## config.mk

```make
export PLATFORM = asap7
export DESIGN_NAME = hack_vga_ctrl
export DESIGN_NICKNAME = d
export VERILOG_FILES = /design/src/rtl/hack_vga_ctrl.sv
export SDC_FILE = /design/constraint.sdc
export NUM_CORES = 1
export LEC_CHECK = 0
export BUFFER_PORTS_ARGS = -buffer_cell BUFx2_ASAP7_75t_R
export CAP_MARGIN = 20
export CELL_PAD_IN_SITES_DETAIL_PLACEMENT = 0
export CELL_PAD_IN_SITES_GLOBAL_PLACEMENT = 2
export CORE_MARGIN = 0.5
export CORE_UTILIZATION = 34
export CORNER = BC
export CTS_BUF_LIST = BUFx8_ASAP7_75t_R
export DETAILED_ROUTE_END_ITERATION = 8
export PLACE_DENSITY = 0.81
export RECOVER_POWER = 100
export SLEW_MARGIN = 10
export SYNTH_ARGS = -nofsm -noshare
export SYNTH_HDL_FRONTEND = slang
export SYNTH_SLANG_ARGS = --single-unit
```

## constraint.sdc

```tcl
# times in ps, capacitances in fF
create_clock -name clk -period 270 [get_ports clk]
set_clock_uncertainty 5 [all_clocks]
set_input_delay 40.5 -clock clk [delete_from_list [all_inputs] [get_ports clk]]
set_output_delay 40.5 -clock clk [all_outputs]
set_load 2 [all_outputs]
```

## src/rtl/hack_vga_ctrl.sv

```systemverilog
// hack_vga_ctrl -- VGA scan-out for the Hack screen RAM.
// Generates 640x480 timing from the pixel clock. It reads screen words over
// RAM port b ahead of the beam and serializes each word into WIDTH
// monochrome pixels. The IMG_W x IMG_H image is centered with a grey border.
// Ports:
//   clk        pixel clock
//   reset      synchronous, active-high
//   addr_b     screen RAM port b word address (registered)
//   rdata_b    screen RAM port b read data, valid one cycle after addr_b
//   vga_hsync  horizontal sync, active-low (registered)
//   vga_vsync  vertical sync, active-low (registered)
//   vga_r/g/b  4-bit colour (registered)
//   vblank     high while the line counter is past the visible lines
module hack_vga_ctrl #(
    parameter int WIDTH  = 16,
    parameter int S_AW   = 16,
    parameter int H_VIS  = 640,
    parameter int H_FP   = 16,
    parameter int H_SYNC = 96,
    parameter int H_BP   = 48,
    parameter int V_VIS  = 480,
    parameter int V_FP   = 10,
    parameter int V_SYNC = 2,
    parameter int V_BP   = 33,
    parameter int IMG_W  = 512,
    parameter int IMG_H  = 256,
    parameter int H_OFF  = 64,
    parameter int V_OFF  = 112
) (
    input  logic             clk,
    input  logic             reset,
    output logic [S_AW-1:0]  addr_b,
    input  logic [WIDTH-1:0] rdata_b,
    output logic             vga_hsync,
    output logic             vga_vsync,
    output logic [3:0]       vga_r,
    output logic [3:0]       vga_g,
    output logic [3:0]       vga_b,
    output logic             vblank
);
    localparam int H_TOT = H_VIS + H_FP + H_SYNC + H_BP;
    localparam int V_TOT = V_VIS + V_FP + V_SYNC + V_BP;
    localparam int HW    = $clog2(H_TOT);
    localparam int VW    = $clog2(V_TOT);
    localparam int WORDS = IMG_W / WIDTH;

    logic [HW-1:0]    r_h_cnt;
    logic [VW-1:0]    r_v_cnt;
    logic [S_AW-1:0]  r_addr_b;
    logic [WIDTH-1:0] r_shift;
    logic             r_hsync, r_vsync, r_vblank;
    logic [3:0]       r_lvl;

    int   w_h, w_v, w_col, w_row, w_fcol, w_lcol;
    logic w_row_ok, w_col_ok, w_in_img, w_visible, w_fetch, w_load;
    logic w_hs_on, w_vs_on;
    logic [3:0] w_lvl;

    assign w_h   = int'(r_h_cnt);
    assign w_v   = int'(r_v_cnt);
    assign w_col = w_h - H_OFF;
    assign w_row = w_v - V_OFF;

    assign w_row_ok  = (w_row >= 0) && (w_row < IMG_H);
    assign w_col_ok  = (w_col >= 0) && (w_col < IMG_W);
    assign w_in_img  = w_row_ok && w_col_ok;
    assign w_visible = (w_h < H_VIS) && (w_v < V_VIS);

    // addr_b for word w must be on the bus at column 16w-2, so the registered
    // address is launched one cycle earlier, at column 16w-3.
    assign w_fcol  = w_col + 3;
    assign w_fetch = w_row_ok && (w_fcol >= 0) && (w_fcol < IMG_W) && (w_fcol % WIDTH == 0);

    // Data for word w arrives at column 16w-1; loading there makes the word's
    // bit 0 the pixel at column 16w.
    assign w_lcol = w_col + 1;
    assign w_load = w_row_ok && (w_lcol >= 0) && (w_lcol < IMG_W) && (w_lcol % WIDTH == 0);

    assign w_hs_on = (w_h >= H_VIS + H_FP) && (w_h < H_VIS + H_FP + H_SYNC);
    assign w_vs_on = (w_v >= V_VIS + V_FP) && (w_v < V_VIS + V_FP + V_SYNC);

    always_comb begin
        w_lvl = 4'h0;
        if (w_in_img)       w_lvl = r_shift[0] ? 4'h0 : 4'hF;
        else if (w_visible) w_lvl = 4'h4;
    end

    always_ff @(posedge clk) begin
        if (reset) begin
            r_h_cnt  <= '0;
            r_v_cnt  <= '0;
            r_addr_b <= '0;
            r_shift  <= '0;
            r_hsync  <= 1'b1;
            r_vsync  <= 1'b1;
            r_vblank <= 1'b0;
            r_lvl    <= 4'h0;
        end else begin
            if (r_h_cnt == HW'(H_TOT - 1)) begin
                r_h_cnt <= '0;
                r_v_cnt <= (r_v_cnt == VW'(V_TOT - 1)) ? '0 : r_v_cnt + 1'b1;
            end else begin
                r_h_cnt <= r_h_cnt + 1'b1;
            end

            if (w_fetch)
                r_addr_b <= S_AW'(w_row * WORDS + w_fcol / WIDTH);

            // A load takes priority over the shift so no pixel is dropped at a
            // word boundary.
            if (w_load)        r_shift <= rdata_b;
            else if (w_in_img) r_shift <= r_shift >> 1;

            r_hsync  <= !w_hs_on;
            r_vsync  <= !w_vs_on;
            r_vblank <= (w_v >= V_VIS);
            r_lvl    <= w_lvl;
        end
    end

    assign addr_b    = r_addr_b;
    assign vga_hsync = r_hsync;
    assign vga_vsync = r_vsync;
    assign vblank    = r_vblank;
    assign vga_r     = r_lvl;
    assign vga_g     = r_lvl;
    assign vga_b     = r_lvl;
endmodule
```

## asap7_excerpts/config.mk

```make
# Excerpt of asap7/config.mk
# A value set with ?= is a default, which the design's own settings replace.
export DONT_USE_CELLS          = *x1p*_ASAP7* *xp*_ASAP7*
export DONT_USE_CELLS          += SDF* ICG*
export PLACE_DENSITY ?= 0.60
export MIN_ROUTING_LAYER       ?= M2
export MIN_CLK_ROUTING_LAYER   ?= M4
export MAX_ROUTING_LAYER       ?= M7
```

## asap7_excerpts/tech.lef

```lef
# Excerpt of asap7/lef/asap7_tech_1x_201209.lef
LAYER M2
  TYPE ROUTING ;
  DIRECTION HORIZONTAL ;
  WIDTH 0.018 ;
  PITCH 0.045 0.036 ;
END M2
LAYER M3
  TYPE ROUTING ;
  DIRECTION VERTICAL ;
  PITCH 0.036 ;
  WIDTH 0.018 ;
END M3
LAYER M4
  TYPE ROUTING ;
  DIRECTION HORIZONTAL ;
  PITCH 0.048 ;
  WIDTH 0.024 ;
END M4
LAYER M5
  TYPE ROUTING ;
  DIRECTION VERTICAL ;
  PITCH 0.048 ;
  WIDTH 0.024 ;
END M5
LAYER M6
  TYPE ROUTING ;
  DIRECTION HORIZONTAL ;
  PITCH 0.064 ;
  WIDTH 0.032 ;
END M6
LAYER M7
  TYPE ROUTING ;
  DIRECTION VERTICAL ;
  PITCH 0.064 ;
  WIDTH 0.032 ;
  TYPE ROUTING ;
  DIRECTION VERTICAL ;
END M7
# Excerpt of asap7/lef/asap7sc7p5t_28_R_1x_220121a.lef
SITE asap7sc7p5t
  CLASS CORE ;
  SIZE 0.054 BY 0.270 ;
END asap7sc7p5t
```

## asap7_excerpts/setRC.tcl

```tcl
# Excerpt of asap7/setRC.tcl
# Resistance in kohm and capacitance in fF, per um of wire. Final timing uses extracted values instead.
set_layer_rc -layer M2 -resistance 4.62311E-02 -capacitance 1.84542E-01
set_layer_rc -layer M3 -resistance 3.63251E-02 -capacitance 1.53955E-01
set_layer_rc -layer M4 -resistance 2.03083E-02 -capacitance 1.89434E-01
set_layer_rc -layer M5 -resistance 1.93005E-02 -capacitance 1.71593E-01
set_layer_rc -layer M6 -resistance 1.18619E-02 -capacitance 1.76146E-01
set_layer_rc -layer M7 -resistance 1.25311E-02 -capacitance 1.47030E-01
set_wire_rc -signal -resistance 3.23151E-02 -capacitance 1.73323E-01
set_wire_rc -clock -resistance 5.13971E-02 -capacitance 1.44549E-01
```

## asap7_excerpts/cells.lib

```liberty
/* Excerpt of the cell library that the flow read, with its values unchanged. It holds, for a
   selection of cell families, the type with the most total area after synthesis of the first run.
   It also covers part of the worst setup path after synthesis of the first run. Some of that path's
   arcs have their delay table, in full. The other tables are samples, cut to their first index
   points. All files have the units and conditions of the first. Other cells, attributes and tables
   are omitted. */
/* asap7/lib/NLDM/asap7sc7p5t_INVBUF_RVT_FF_nldm_220122.lib.gz */
library (asap7sc7p5t_INVBUF_RVT_FF_nldm_211120) {
  delay_model : table_lookup;
  capacitive_load_unit (1,ff);
  leakage_power_unit : "1pW";
  time_unit : "1ps";
  voltage_unit : "1V";
  nom_temperature : 0;
  nom_voltage : 0.77;
  operating_conditions (PVT_0P77V_0C) {
    process : 1;
    temperature : 0;
    voltage : 0.77;
  }
  cell (BUFx2_ASAP7_75t_R) {
    area : 0.0729;
    leakage_power () {
      value : 86.9786;
    }
    pin (Y) {
      direction : output;
      function : "A";
    }
    pin (A) {
      direction : input;
      capacitance : 0.577042;
      rise_capacitance : 0.577042;
      fall_capacitance : 0.576706;
    }
  }
}
/* asap7/lib/NLDM/asap7sc7p5t_OA_RVT_FF_nldm_211120.lib.gz */
library (asap7sc7p5t_OA_RVT_FF_nldm_211120) {
  cell (OA211x2_ASAP7_75t_R) {
    area : 0.11664;
    leakage_power () {
      value : 109.87;
    }
    pin (Y) {
      direction : output;
      function : "(A1 * B * C) + (A2 * B * C)";
    }
    pin (A1) {
      direction : input;
      capacitance : 0.541166;
      rise_capacitance : 0.536639;
      fall_capacitance : 0.541166;
    }
    pin (A2) {
      direction : input;
      capacitance : 0.570419;
      rise_capacitance : 0.570067;
      fall_capacitance : 0.570419;
    }
    pin (B) {
      direction : input;
      capacitance : 0.437017;
      rise_capacitance : 0.437017;
      fall_capacitance : 0.430291;
    }
    pin (C) {
      direction : input;
      capacitance : 0.447261;
      rise_capacitance : 0.447261;
      fall_capacitance : 0.439142;
    }
  }
}
/* asap7/lib/NLDM/asap7sc7p5t_SIMPLE_RVT_FF_nldm_211120.lib.gz */
library (asap7sc7p5t_SIMPLE_RVT_FF_nldm_250407) {
  lu_table_template (delay_template_7x7) {
    variable_1 : input_net_transition;
    variable_2 : total_output_net_capacitance;
  }
  cell (AND2x2_ASAP7_75t_R) {
    area : 0.08748;
    cell_leakage_power : 91.3895;
    leakage_power () {
      value : 91.3895;
    }
    pin (Y) {
      direction : output;
      function : "(A * B)";
      timing () {
        related_pin : "B";
        timing_sense : positive_unate;
        timing_type : combinational;
        cell_rise (delay_template_7x7) {
          index_1 ("5, 10, 20, 40, 80, 160, 320");
          index_2 ("1.44, 2.88, 5.76, 11.52, 23.04, 46.08, 92.16");
          values ( \
            "14.5526, 17.064, 21.3821, 29.3052, 44.6323, 75.0805, 135.871", \
            "16.0074, 18.5079, 22.8394, 30.7643, 46.0984, 76.553, 137.348", \
            "18.674, 21.1732, 25.5252, 33.439, 48.7714, 79.2408, 140.036", \
            "22.2, 24.7497, 29.1523, 37.1895, 52.5519, 83.0027, 143.811", \
            "26.787, 29.3834, 33.8191, 41.8233, 57.2419, 87.7866, 148.593", \
            "32.2677, 35.0826, 39.6322, 47.6557, 62.9111, 93.4601, 154.605", \
            "38.3376, 41.5458, 46.4652, 54.6509, 69.957, 100.328, 161.188" \
          );
        }
      }
    }
    pin (A) {
      direction : input;
      capacitance : 0.565527;
      rise_capacitance : 0.565527;
      fall_capacitance : 0.554236;
    }
    pin (B) {
      direction : input;
      capacitance : 0.577011;
      rise_capacitance : 0.576139;
      fall_capacitance : 0.577011;
    }
  }
  cell (XOR2x2_ASAP7_75t_R) {
    area : 0.16038;
    pin (Y) {
      direction : output;
      function : "(A * !B) + (!A * B)";
      timing () {
        related_pin : "B";
        timing_sense : non_unate;
        timing_type : combinational;
        cell_rise (delay_template_7x7) {
          index_1 ("5, 10, 20, 40, 80, 160, 320");
          index_2 ("1.44, 2.88, 5.76, 11.52, 23.04, 46.08, 92.16");
          values ( \
            "23.7563, 26.3745, 30.8549, 38.8895, 54.2573, 84.6917, 145.422", \
            "25.3921, 28.0178, 32.4869, 40.5247, 55.8974, 86.3347, 147.082", \
            "28.3523, 30.9757, 35.4471, 43.4804, 58.8523, 89.293, 150.045", \
            "32.7811, 35.3928, 39.8584, 47.8967, 63.2699, 93.7107, 154.458", \
            "39.2371, 41.8523, 46.3264, 54.3679, 69.7531, 100.177, 160.907", \
            "48.7828, 51.403, 55.8866, 63.9474, 79.327, 109.777, 170.522", \
            "63.5591, 66.2051, 70.6985, 78.7952, 94.2042, 124.651, 185.44" \
          );
        }
      }
    }
    pin (A) {
      direction : input;
      capacitance : 0.995826;
      rise_capacitance : 0.918719;
      fall_capacitance : 0.995826;
    }
    pin (B) {
      direction : input;
      capacitance : 1.08174;
      rise_capacitance : 1.08174;
      fall_capacitance : 1.0752;
    }
  }
}
/* asap7/lib/NLDM/asap7sc7p5t_SEQ_RVT_FF_nldm_220123.lib */
library (asap7sc7p5t_SEQ_RVT_FF_nldm_220123) {
  power_lut_template (passive_power_template_7x1) {
    variable_1 : input_transition_time;
  }
  cell (DFFHQNx1_ASAP7_75t_R) {
    area : 0.2916;
    leakage_power () {
      value : 150.698;
    }
    pin (QN) {
      direction : output;
      function : "IQN";
    }
    pin (CLK) {
      direction : input;
      capacitance : 0.52201;
      rise_capacitance : 0.517449;
      fall_capacitance : 0.52201;
      internal_power () {
        when : "(!D * !QN)";
        fall_power (passive_power_template_7x1) {
          index_1 ("5, 10, 20");
          values ( \
            "0.729938, 0.724046, 0.718802" \
          );
        }
      }
    }
    pin (D) {
      direction : input;
      capacitance : 0.62135;
      rise_capacitance : 0.62135;
      fall_capacitance : 0.619256;
    }
    ff (IQN,IQNN) {
      clocked_on : "CLK";
      next_state : "!D";
    }
  }
}
```

=== Word level (Yosys, flattened, before mapping) ===
Index checks and enable logic that the tools add are counted.

* Eq/ne operators: 2
* Reduce and logical (&&, ||, !) cells: 20
* Mux-type cells: 6
* $lt $le $gt $ge: 15
* Bitwise operators: 2
* Add/subtract/negate cells: 8

{| class="wikitable"
|+ Operator list
! kind !! number
|-
| 32-bit logical NOT || 2
|-
| 16-bit two-way mux || 2
|-
| 12-bit by 1-bit >= comparator with 1-bit output (second input constant) || 2
|-
| 12-bit by 11-bit less-than comparator with 1-bit output (second input constant) || 2
|-
| 11-bit by 1-bit >= comparator with 1-bit output (second input constant) || 2
|-
| 10-bit by 7-bit subtractor with 11-bit output (second input constant) || 2
|-
| 10-bit by 1-bit adder with 10-bit output (second input constant) || 2
|-
| 10-bit == test (second input constant) || 2
|-
| 10-bit by 9-bit >= comparator with 1-bit output (second input constant) || 2
|-
| 10-bit less-than comparator (second input constant) || 2
|-
| 10-bit by 9-bit less-than comparator with 1-bit output (second input constant) || 2
|-
| 16-bit by 1-bit adder with 16-bit output || 1
|-
| 16-bit adder || 1
|-
| 11-bit by 2-bit adder with 12-bit output (second input constant) || 1
|-
| 11-bit by 3-bit adder with 12-bit output (second input constant) || 1
|-
| 1-bit logical AND || 12
|-
| 11-bit by 10-bit less-than comparator with 1-bit output (second input constant) || 1
|-
| 11-bit less-than comparator (second input constant) || 1
|-
| 10-bit >= comparator (second input constant) || 1
|-
| 10-bit two-way mux || 1
|-
| 4-bit two-way mux || 2
|-
| 4-bit OR reduction || 2
|-
| 3-bit two-way mux || 1
|-
| 1-bit AND || 2
|-
| other kinds (3) || 4
|}

* Bits of input ports: 18
* Word-level logic and storage cells: 61
* Register bits: 59
* Output and inout port bits: 31

=== Longest topological paths before layout ===
Gate-level depths: netlist of the first run.

* Depth after elaboration: 7
* Mapped depth: 10
* Gate-level depth less buffers: 10

=== Least setup slack after synthesis of the first run ===
No wires, ideal clock.

* Path kind: reg-to-reg
* From: register r_h_cnt[4]
* To: register r_v_cnt[5]
* Data required time: 250.0 ps
* Stages on the path, launching flop included: 8
* Clock period less this slack: 268.1 ps
* Library setup time: 15.0 ps
* Path buffers: 1
* Setup slack: 1.9 ps
* Arrival time: 248.1 ps
* Cell sequence: DFFHQNx1 -> OR5x1 -> OR5x2 -> OR2x6 -> OR5x1 -> BUFx3 -> XOR2x2 -> AND2x2

* Cells in the longest elaborated chain, start to end: 1

{| class="wikitable"
|+ Ends and longest elaborated chain
! element !! RTL line !! RTL
|-
| start, declared || 47 || <nowiki>logic [HW-1:0] r_h_cnt;</nowiki>
|-
| start signal, assigned || 103 || <nowiki>r_h_cnt <= r_h_cnt + 1'b1;</nowiki>
|-
| 10-bit == test || 99 || <nowiki>if (r_h_cnt == HW'(H_TOT - 1)) begin</nowiki>
|-
| end signal, assigned || 101 || <nowiki>r_v_cnt <= (r_v_cnt == VW'(V_TOT - 1)) ? '0 : r_v_cnt + 1'b1;</nowiki>
|-
| end, declared || 48 || <nowiki>logic [VW-1:0] r_v_cnt;</nowiki>
|}

No other way between the ends.
A chain may end at the register's enable or synchronous reset.

=== Worst setup path in the final report of the first run ===
* From: register r_h_cnt[0]
* To: register r_v_cnt[5]

The elaborated chain is that of the path after synthesis.

=== The excerpt's cells in the synthesized netlist of the first run ===
{| class="wikitable"
|+ Cells by type
! cell type !! number !! total area (sq um)
|-
| DFFHQNx1 || 57 || 16.621
|-
| OA211x2 || 24 || 2.799
|-
| AND2x2 || 27 || 2.362
|-
| BUFx2 || 32 || 2.333
|-
| XOR2x2 || 9 || 1.443
|-
| types not in the excerpt (27) || 215 || 19.202
|-
| all cells || 364 || 44.761
|}

=== Worst setup path after synthesis of the first run, arc by arc ===
No wires, ideal clock.

* Path kind: reg-to-reg
* Clock arrival at the launching flip-flop: 0.0 ps

{| class="wikitable"
|+ Arcs
! cell type !! pins !! edges !! input transition (ps) !! fanout !! load (fF) !! cell delay (ps) !! output arrival (ps)
|-
| DFFHQNx1 || CLK->QN || rise->fall || 0.0 || 6 || 4.58 || 45.3 || 45.3
|-
| OR5x1 || E->Y || fall->fall || 32.7 || 4 || 2.82 || 43.4 || 88.7
|-
| OR5x2 || E->Y || fall->fall || 22.6 || 6 || 4.56 || 48.3 || 137.0
|-
| OR2x6 || B->Y || fall->fall || 22.5 || 5 || 3.96 || 23.1 || 160.1
|-
| OR5x1 || E->Y || fall->fall || 9.5 || 1 || 0.69 || 32.1 || 192.3
|-
| BUFx3 || A->Y || fall->fall || 11.2 || 6 || 5.15 || 17.9 || 210.2
|-
| XOR2x2 || B->Y || fall->rise || 11.8 || 1 || 0.58 || 24.4 || 234.5
|-
| AND2x2 || B->Y || rise->rise || 6.6 || 1 || 0.62 || 13.6 || 248.1
|}

* Arrival time: 248.1 ps
* Data required time: 250.0 ps
* Setup slack: 1.9 ps

==> impl_metrics.tcl, run 1 <==
set metrics [dict create \
    total_area_of_multi_input_combinational_cells_sq_um 23.2 \
    wire_per_inst_microns 1.60 \
    ir_drop_worst_case_vdd_v 0.00352 \
    final_layout_setup_total_negative_slack_ps 0 \
    place_congestion 0.549 \
    min_delay_src "rdata_b[15]" \
    globalRoute.totalOverflow 0 \
    antenna_left 0 \
    synth_largest_type_area_fraction_pct 37.1 \
    mapped_cells 364 \
    synthesis.area_sq_um 44.8 \
    drc_errors 0 \
    ff_latch_area_sq_um 16.6 \
    final_layout_size_suffix_gt1_share_pct 48.9 \
    floorplan.die.height_microns 12.5 \
    fp.dieW_microns 12.5 \
    critical_path_cell_sequence "OR5x1, OR5x2, OR2x2, OR5x1, XOR2x2, AND2x2" \
    buffer_levels_on_the_longest_clock_path 2 \
    synth.area.top_cells "DFFHQNx1_ASAP7_75t_R (37%), OA211x2_ASAP7_75t_R (6.3%), AND2x2_ASAP7_75t_R (5.3%), BUFx2_ASAP7_75t_R (5.2%), OA21x2_ASAP7_75t_R (5.0%)" \
    power.static_leakage_nw 36.9 \
    hpwl_microns 567 \
    gr-usage-all-layers_pct 6.66 \
    firstDrtPassIters 2 \
    place.port_buffers 48 \
    final-setup-viol-count 0 \
    ys_async_sr_fraction_pct 0 \
    yosysWarningCount 1 \
    layout_min_cycle_time_ps 262 \
    critPathLaunchType "register" \
    timing_worst_setup_path_type "reg -> reg" \
    critPathArrivalTime_ps 289 \
    ys_types 32 \
    vias 3013 \
    most-common-layout-cells "DFFHQNx1_ASAP7_75t_R (57), BUFx2_ASAP7_75t_R (55), INVx1_ASAP7_75t_R (51), AND2x2_ASAP7_75t_R (27)" \
    clkSinkCount 57 \
    crit_path_start "r_h_cnt[0]" \
    postSynth.topFlopCell "DFFHQNx1_ASAP7_75t_R" \
    worstMarginPinSlew_ps 93.3 \
    final_max_slew_viol_count 0 \
    achievable-frequency_ghz 3.81 \
    timing.critical_path.mode_cell "OR5x1_ASAP7_75t_R" \
    min-delay-path-class "in -> reg" \
    worst_ep_required_time_ps 297 \
    max-slew-margin-rel_pct 70.9 \
    clock_latency_ps 40 \
    final_util_pct 40.1 \
    fin_crit_sh_pct 97.2 \
    cts.repair_timing.setup_buffer_count 0 \
    rsz_0062_raised_after_global_routing "false" \
    first_global_vias 2989 \
    drt-initial-drc-count 54 \
    num_rows 42 \
    floorplan.initialDensity_pct 34.6 \
    syn_nets 383 \
    flow.area_growth_from_synthesis_pct 15.7 \
    cp-end-kind "register" \
    grt_first_pass_wirelength_microns 1300 \
    ys_ff_latch 57 \
    syn-mean-instance-area_sq_um 0.123 \
    max_stage_delay_ps 50 \
    grt_start_max_net_pins 39 \
    htree_num_levels 3 \
    tritoncts "built" \
    critical-path-top-delay-family "simple AND/OR/NAND/NOR gates" \
    core_sq_um 129 \
    num-fill-cells 678 \
    via_per_inst 6.06 \
    crit_path_buffers_inverters 0 \
    floorplan.die_area_sq_um 156 \
    cts_root_buf "BUFx8_ASAP7_75t_R" \
    fin_nets 427 \
    cts.repair.resized 0 \
    maxcap_violations 0 \
    hold_viol 0 \
    critical_path_peak_fanout 6 \
    synth_top_area_cell "DFFHQNx1_ASAP7_75t_R" \
    insertedDiodeCount 0 \
    rr_startpoint "r_h_cnt[0]" \
    cts.clk_slew.worst_paths_ps 10 \
    sequential_to_total_area_share_from_yosys_stat_pct 37.1 \
    ctsHoldBuffers 0 \
    worst_path_cell_with_the_longest_stage_delay "DFFHQNx1_ASAP7_75t_R" \
    result_of_the_run "finished, final reports clean" \
    floorplan.io_pins 49 \
    layout_commonest_cell "DFFHQNx1_ASAP7_75t_R" \
    cts-buffers-inserted 9 \
    power_per_cell_area_nw_per_um2 12700 \
    finalWirelength_microns 793 \
]
-- cells in the mapped netlist (3+ instances only) --
cell type,instances
DFFHQNx1_ASAP7_75t_R,57
NAND2x1_ASAP7_75t_R,21
AND2x2_ASAP7_75t_R,27
XNOR2x2_ASAP7_75t_R,8
NOR2x1_ASAP7_75t_R,4
XOR2x2_ASAP7_75t_R,9
OR5x1_ASAP7_75t_R,3
INVx1_ASAP7_75t_R,49
AND4x1_ASAP7_75t_R,4
OA211x2_ASAP7_75t_R,24
AOI21x1_ASAP7_75t_R,6
OR3x1_ASAP7_75t_R,16
OAI21x1_ASAP7_75t_R,10
BUFx2_ASAP7_75t_R,32
OA21x2_ASAP7_75t_R,22
AO21x1_ASAP7_75t_R,4
OR2x2_ASAP7_75t_R,22
OR4x1_ASAP7_75t_R,6
AND3x1_ASAP7_75t_R,24
BUFx3_ASAP7_75t_R,3
-- worst min-delay path, cell delays in order --
cell	delay, ps
BUFx2_ASAP7_75t_R	11
NAND2x1_ASAP7_75t_R	9
AOI21x1_ASAP7_75t_R	8
-- cell families after synthesis --
| group | synth area share [%] |
|---|---|
| buffers and inverters | 10.9 |
| flip-flops | 37.1 |
| XOR/XNOR | 6.09 |
| adder cells (fa/ha/maj) | 0.749 |
| AND/OR/NAND/NOR | 27.7 |
| AO/OA/AOI/OAI | 17.5 |
-- path summary, 6_finish.rpt --
path / end / slack, ps / cells past startpoint
hold reg to reg: vga_b[1] / 32 / 1
setup / recovery: r_v_cnt[5] / 8 / 6
setup reg to reg: r_v_cnt[5] / 8 / 6
hold / removal: r_shift[15] / 14 / 3
-- report_power, final --
part	switching [mW]	total [mW]	internal, mW	leakage [nW]
clock network	0.123	0.311	0.188	1.80
registers	0.00214	0.323	0.321	9.30
logic	0.0105	0.0214	0.0109	25.8
total	0.135	0.656	0.520	36.9
-- through the flow --
stage | hold WS, ps | power [mW] | instance area [sq um] | cells | setup slack (ps)
after global routing | 13.8 | 0.670 | 51.8 | 497 | 1.80
after CTS | 13.6 | 0.661 | 52.0 | 497 | 8.72
after floorplan | 31.8 | 0.347 | 44.8 | 364 | 1.86
after global placement | 32.8 | 0.355 | 49.8 | 481 | 7.59
after detailed placement | 32.5 | 0.355 | 49.8 | 481 | 5.39
final | 14.3 | 0.656 | 51.8 | 497 | 7.67
-- registers in the layout (all words and copies together), names as in the netlist --
register,flops
addr_b,16
r_h_cnt,10
r_shift,16
r_v_cnt,10
vblank,1
vga_b,2
vga_hsync,1
vga_vsync,1
-- layout make-up --
cell class,count,share of cell area [%]
repair buffers,69,10.1
multi-input cells,222,44.7
clock inverters,5,0.507
inverters,49,4.14
flip-flops and latches,57,32.1
clock buffers,11,3.72
well taps,84,4.73
-- routing by layer --
| metal | track usage, % | vias up | wire length [microns] |
|---|---|---|---|
| M4 | 2.28 | 32 | 53 |
| M5 | 2.23 | 0 | 21 |
| M1 | - | 1271 | - |
| M6 | 0 | 0 | 0 |
| M7 | 0 | - | 0 |
| M3 | 13.4 | 113 | 383 |
| M2 | 14.6 | 1597 | 335 |
Power figures use the tool's default switching activity.
==> run 2, diff against run 1 <==
Settings changed: CORE_MARGIN 0.5 to 2.5, SKIP_LAST_GASP from default to 1.
==> impl_metrics.tcl, run 2 (synthesis gave the netlist of run 1 again) <==
set metrics [dict create \
    final_layout_setup_total_negative_slack_ps 0 \
    finalWorstSetupSlack_ps 10.9 \
    drt-initial-drc-count 68 \
    place.port_buffers 48 \
    timing.reg2reg.setup_slack_ps 11 \
    result_of_the_run "finished, final reports clean" \
    cts.repair_timing.setup_buffer_count 0 \
    final_max_slew_viol_count 0 \
    fin_crit_sh_pct 96.0 \
    route.m3.wl_microns 402 \
    firstDrtPassIters 3 \
    floorplan.io_pins 49 \
    wl_m2_microns 402 \
    final_layout_size_suffix_gt1_share_pct 49.2 \
    clkSinkCount 57 \
    crit_path_start "r_h_cnt[3]" \
    min-delay-path-class "in -> reg" \
    floorplan.die_area_sq_um 271 \
    htree_num_levels 3 \
    floorplan.initialDensity_pct 35.5 \
    tritoncts "built" \
    place_congestion 0.544 \
    fp.dieW_microns 16.5 \
    critPathArrivalTime_ps 286 \
    globalRoute.totalOverflow 0 \
    critPathLaunchType "register" \
    dp_slack_ps 7.50 \
    power.static_leakage_nw 37.3 \
    drc_errors 0 \
    via_per_inst 6.08 \
    clock_latency_ps 41 \
    critical_path_peak_fanout 6 \
    rr_startpoint "r_h_cnt[3]" \
    layout_min_cycle_time_ps 259 \
    final-setup-viol-count 0 \
    routed_length_on_m4_microns 72 \
    finalWirelength_microns 901 \
    fin_nets 430 \
    ir_drop_worst_case_vdd_v 0.00269 \
    flow.area_growth_from_synthesis_pct 16.2 \
    buffer_levels_on_the_longest_clock_path 2 \
    num-fill-cells 636 \
    grt_start_max_net_pins 30 \
    topRoutingLayerUsed "M5" \
    vias 3008 \
    antenna_left 0 \
    maxcap_violations 0 \
    insertedDiodeCount 0 \
    num_rows 41 \
    timing_worst_setup_path_type "reg -> reg" \
    grt_first_pass_wirelength_microns 1410 \
    min_delay_src "rdata_b[15]" \
    core_sq_um 126 \
    cts_root_buf "BUFx8_ASAP7_75t_R" \
    hold_viol 0 \
    gr-usage-all-layers_pct 4.09 \
    power_per_cell_area_nw_per_um2 12700 \
    max-slew-margin-rel_pct 72.1 \
    cp-end-kind "register" \
    worstMarginPinSlew_ps 89.2 \
    worst_ep_required_time_ps 297 \
    most-common-layout-cells "DFFHQNx1_ASAP7_75t_R (57), BUFx2_ASAP7_75t_R (57), INVx1_ASAP7_75t_R (50), AND2x2_ASAP7_75t_R (27)" \
    ctsHoldBuffers 0 \
    cts-buffers-inserted 9 \
    floorplan.die.height_microns 16.5 \
    cts.clk_slew.worst_paths_ps 10 \
    wire_per_inst_microns 1.82 \
    rsz_0062_raised_after_global_routing "false" \
    first_global_vias 2804 \
    cts.repair.resized 0 \
    achievable-frequency_ghz 3.86 \
    hpwl_microns 687 \
]
[run 2: layout make-up]
| type | count | area (sq um) | share of cell area, % |
|---|---|---|---|
| sequential | 57 | 16.6 | 32.0 |
| inverter | 49 | 2.14 | 4.12 |
| timing repair buffer | 72 | 5.47 | 10.5 |
| clock inverter | 1 | 0.0437 | 0.0841 |
| tap | 82 | 2.39 | 4.60 |
| clock buffer | 12 | 2.10 | 4.04 |
| multi-input combinational | 222 | 23.3 | 44.7 |
[run 2: metal layers]
metal | GRT usage [%] | up-vias
M1 | - | 1274
M2 | 9.51 | 1581
M3 | 7.47 | 124
M4 | 1.90 | 29
M5 | 1.10 | 0
M6 | 0 | 0
M7 | 0 | -
[run 2: power by group]
| group | switching (mW) | internal, mW | leakage, nW | total (mW) |
|---|---|---|---|---|
| combinational | 0.0115 | 0.0122 | 26.2 | 0.0238 |
| sequential | 0.00154 | 0.321 | 9.30 | 0.323 |
| clock | 0.115 | 0.200 | 1.84 | 0.315 |
| total | 0.128 | 0.534 | 37.3 | 0.662 |
[run 2: final timing paths]
path,endpoint,depth (start not counted)
worst max-delay path,r_v_cnt[5],6
worst min-delay path,r_shift[15],3
worst max register to register,r_v_cnt[5],6
worst min register to register,vga_b[1],1
[run 2: worst max-delay path, stage by stage, from the launching register on]
cell	delay, ps
DFFHQNx1_ASAP7_75t_R	44
OR5x1_ASAP7_75t_R	38
OR5x2_ASAP7_75t_R	48
OR2x6_ASAP7_75t_R	22
OR5x1_ASAP7_75t_R	48
XOR2x2_ASAP7_75t_R	31
AND2x2_ASAP7_75t_R	14
[run 2: metrics by stage]
step / std cells / cell area, sq um / power (mW) / hold WS, ps / utilization (%)
2_1_floorplan: 364 / 44.8 / 0.347 / 31.8 / -
3_3_place_gp: 482 / 50.0 / 0.357 / 32.7 / 39.6
3_5_place_dp: 482 / 50.0 / 0.357 / 32.8 / 39.6
4_1_cts: 495 / 52.2 / 0.667 / 12.6 / 41.3
5_1_grt: 495 / 52.0 / 0.678 / 12.1 / 41.2
6_report: 495 / 52.0 / 0.662 / 13.1 / 41.2
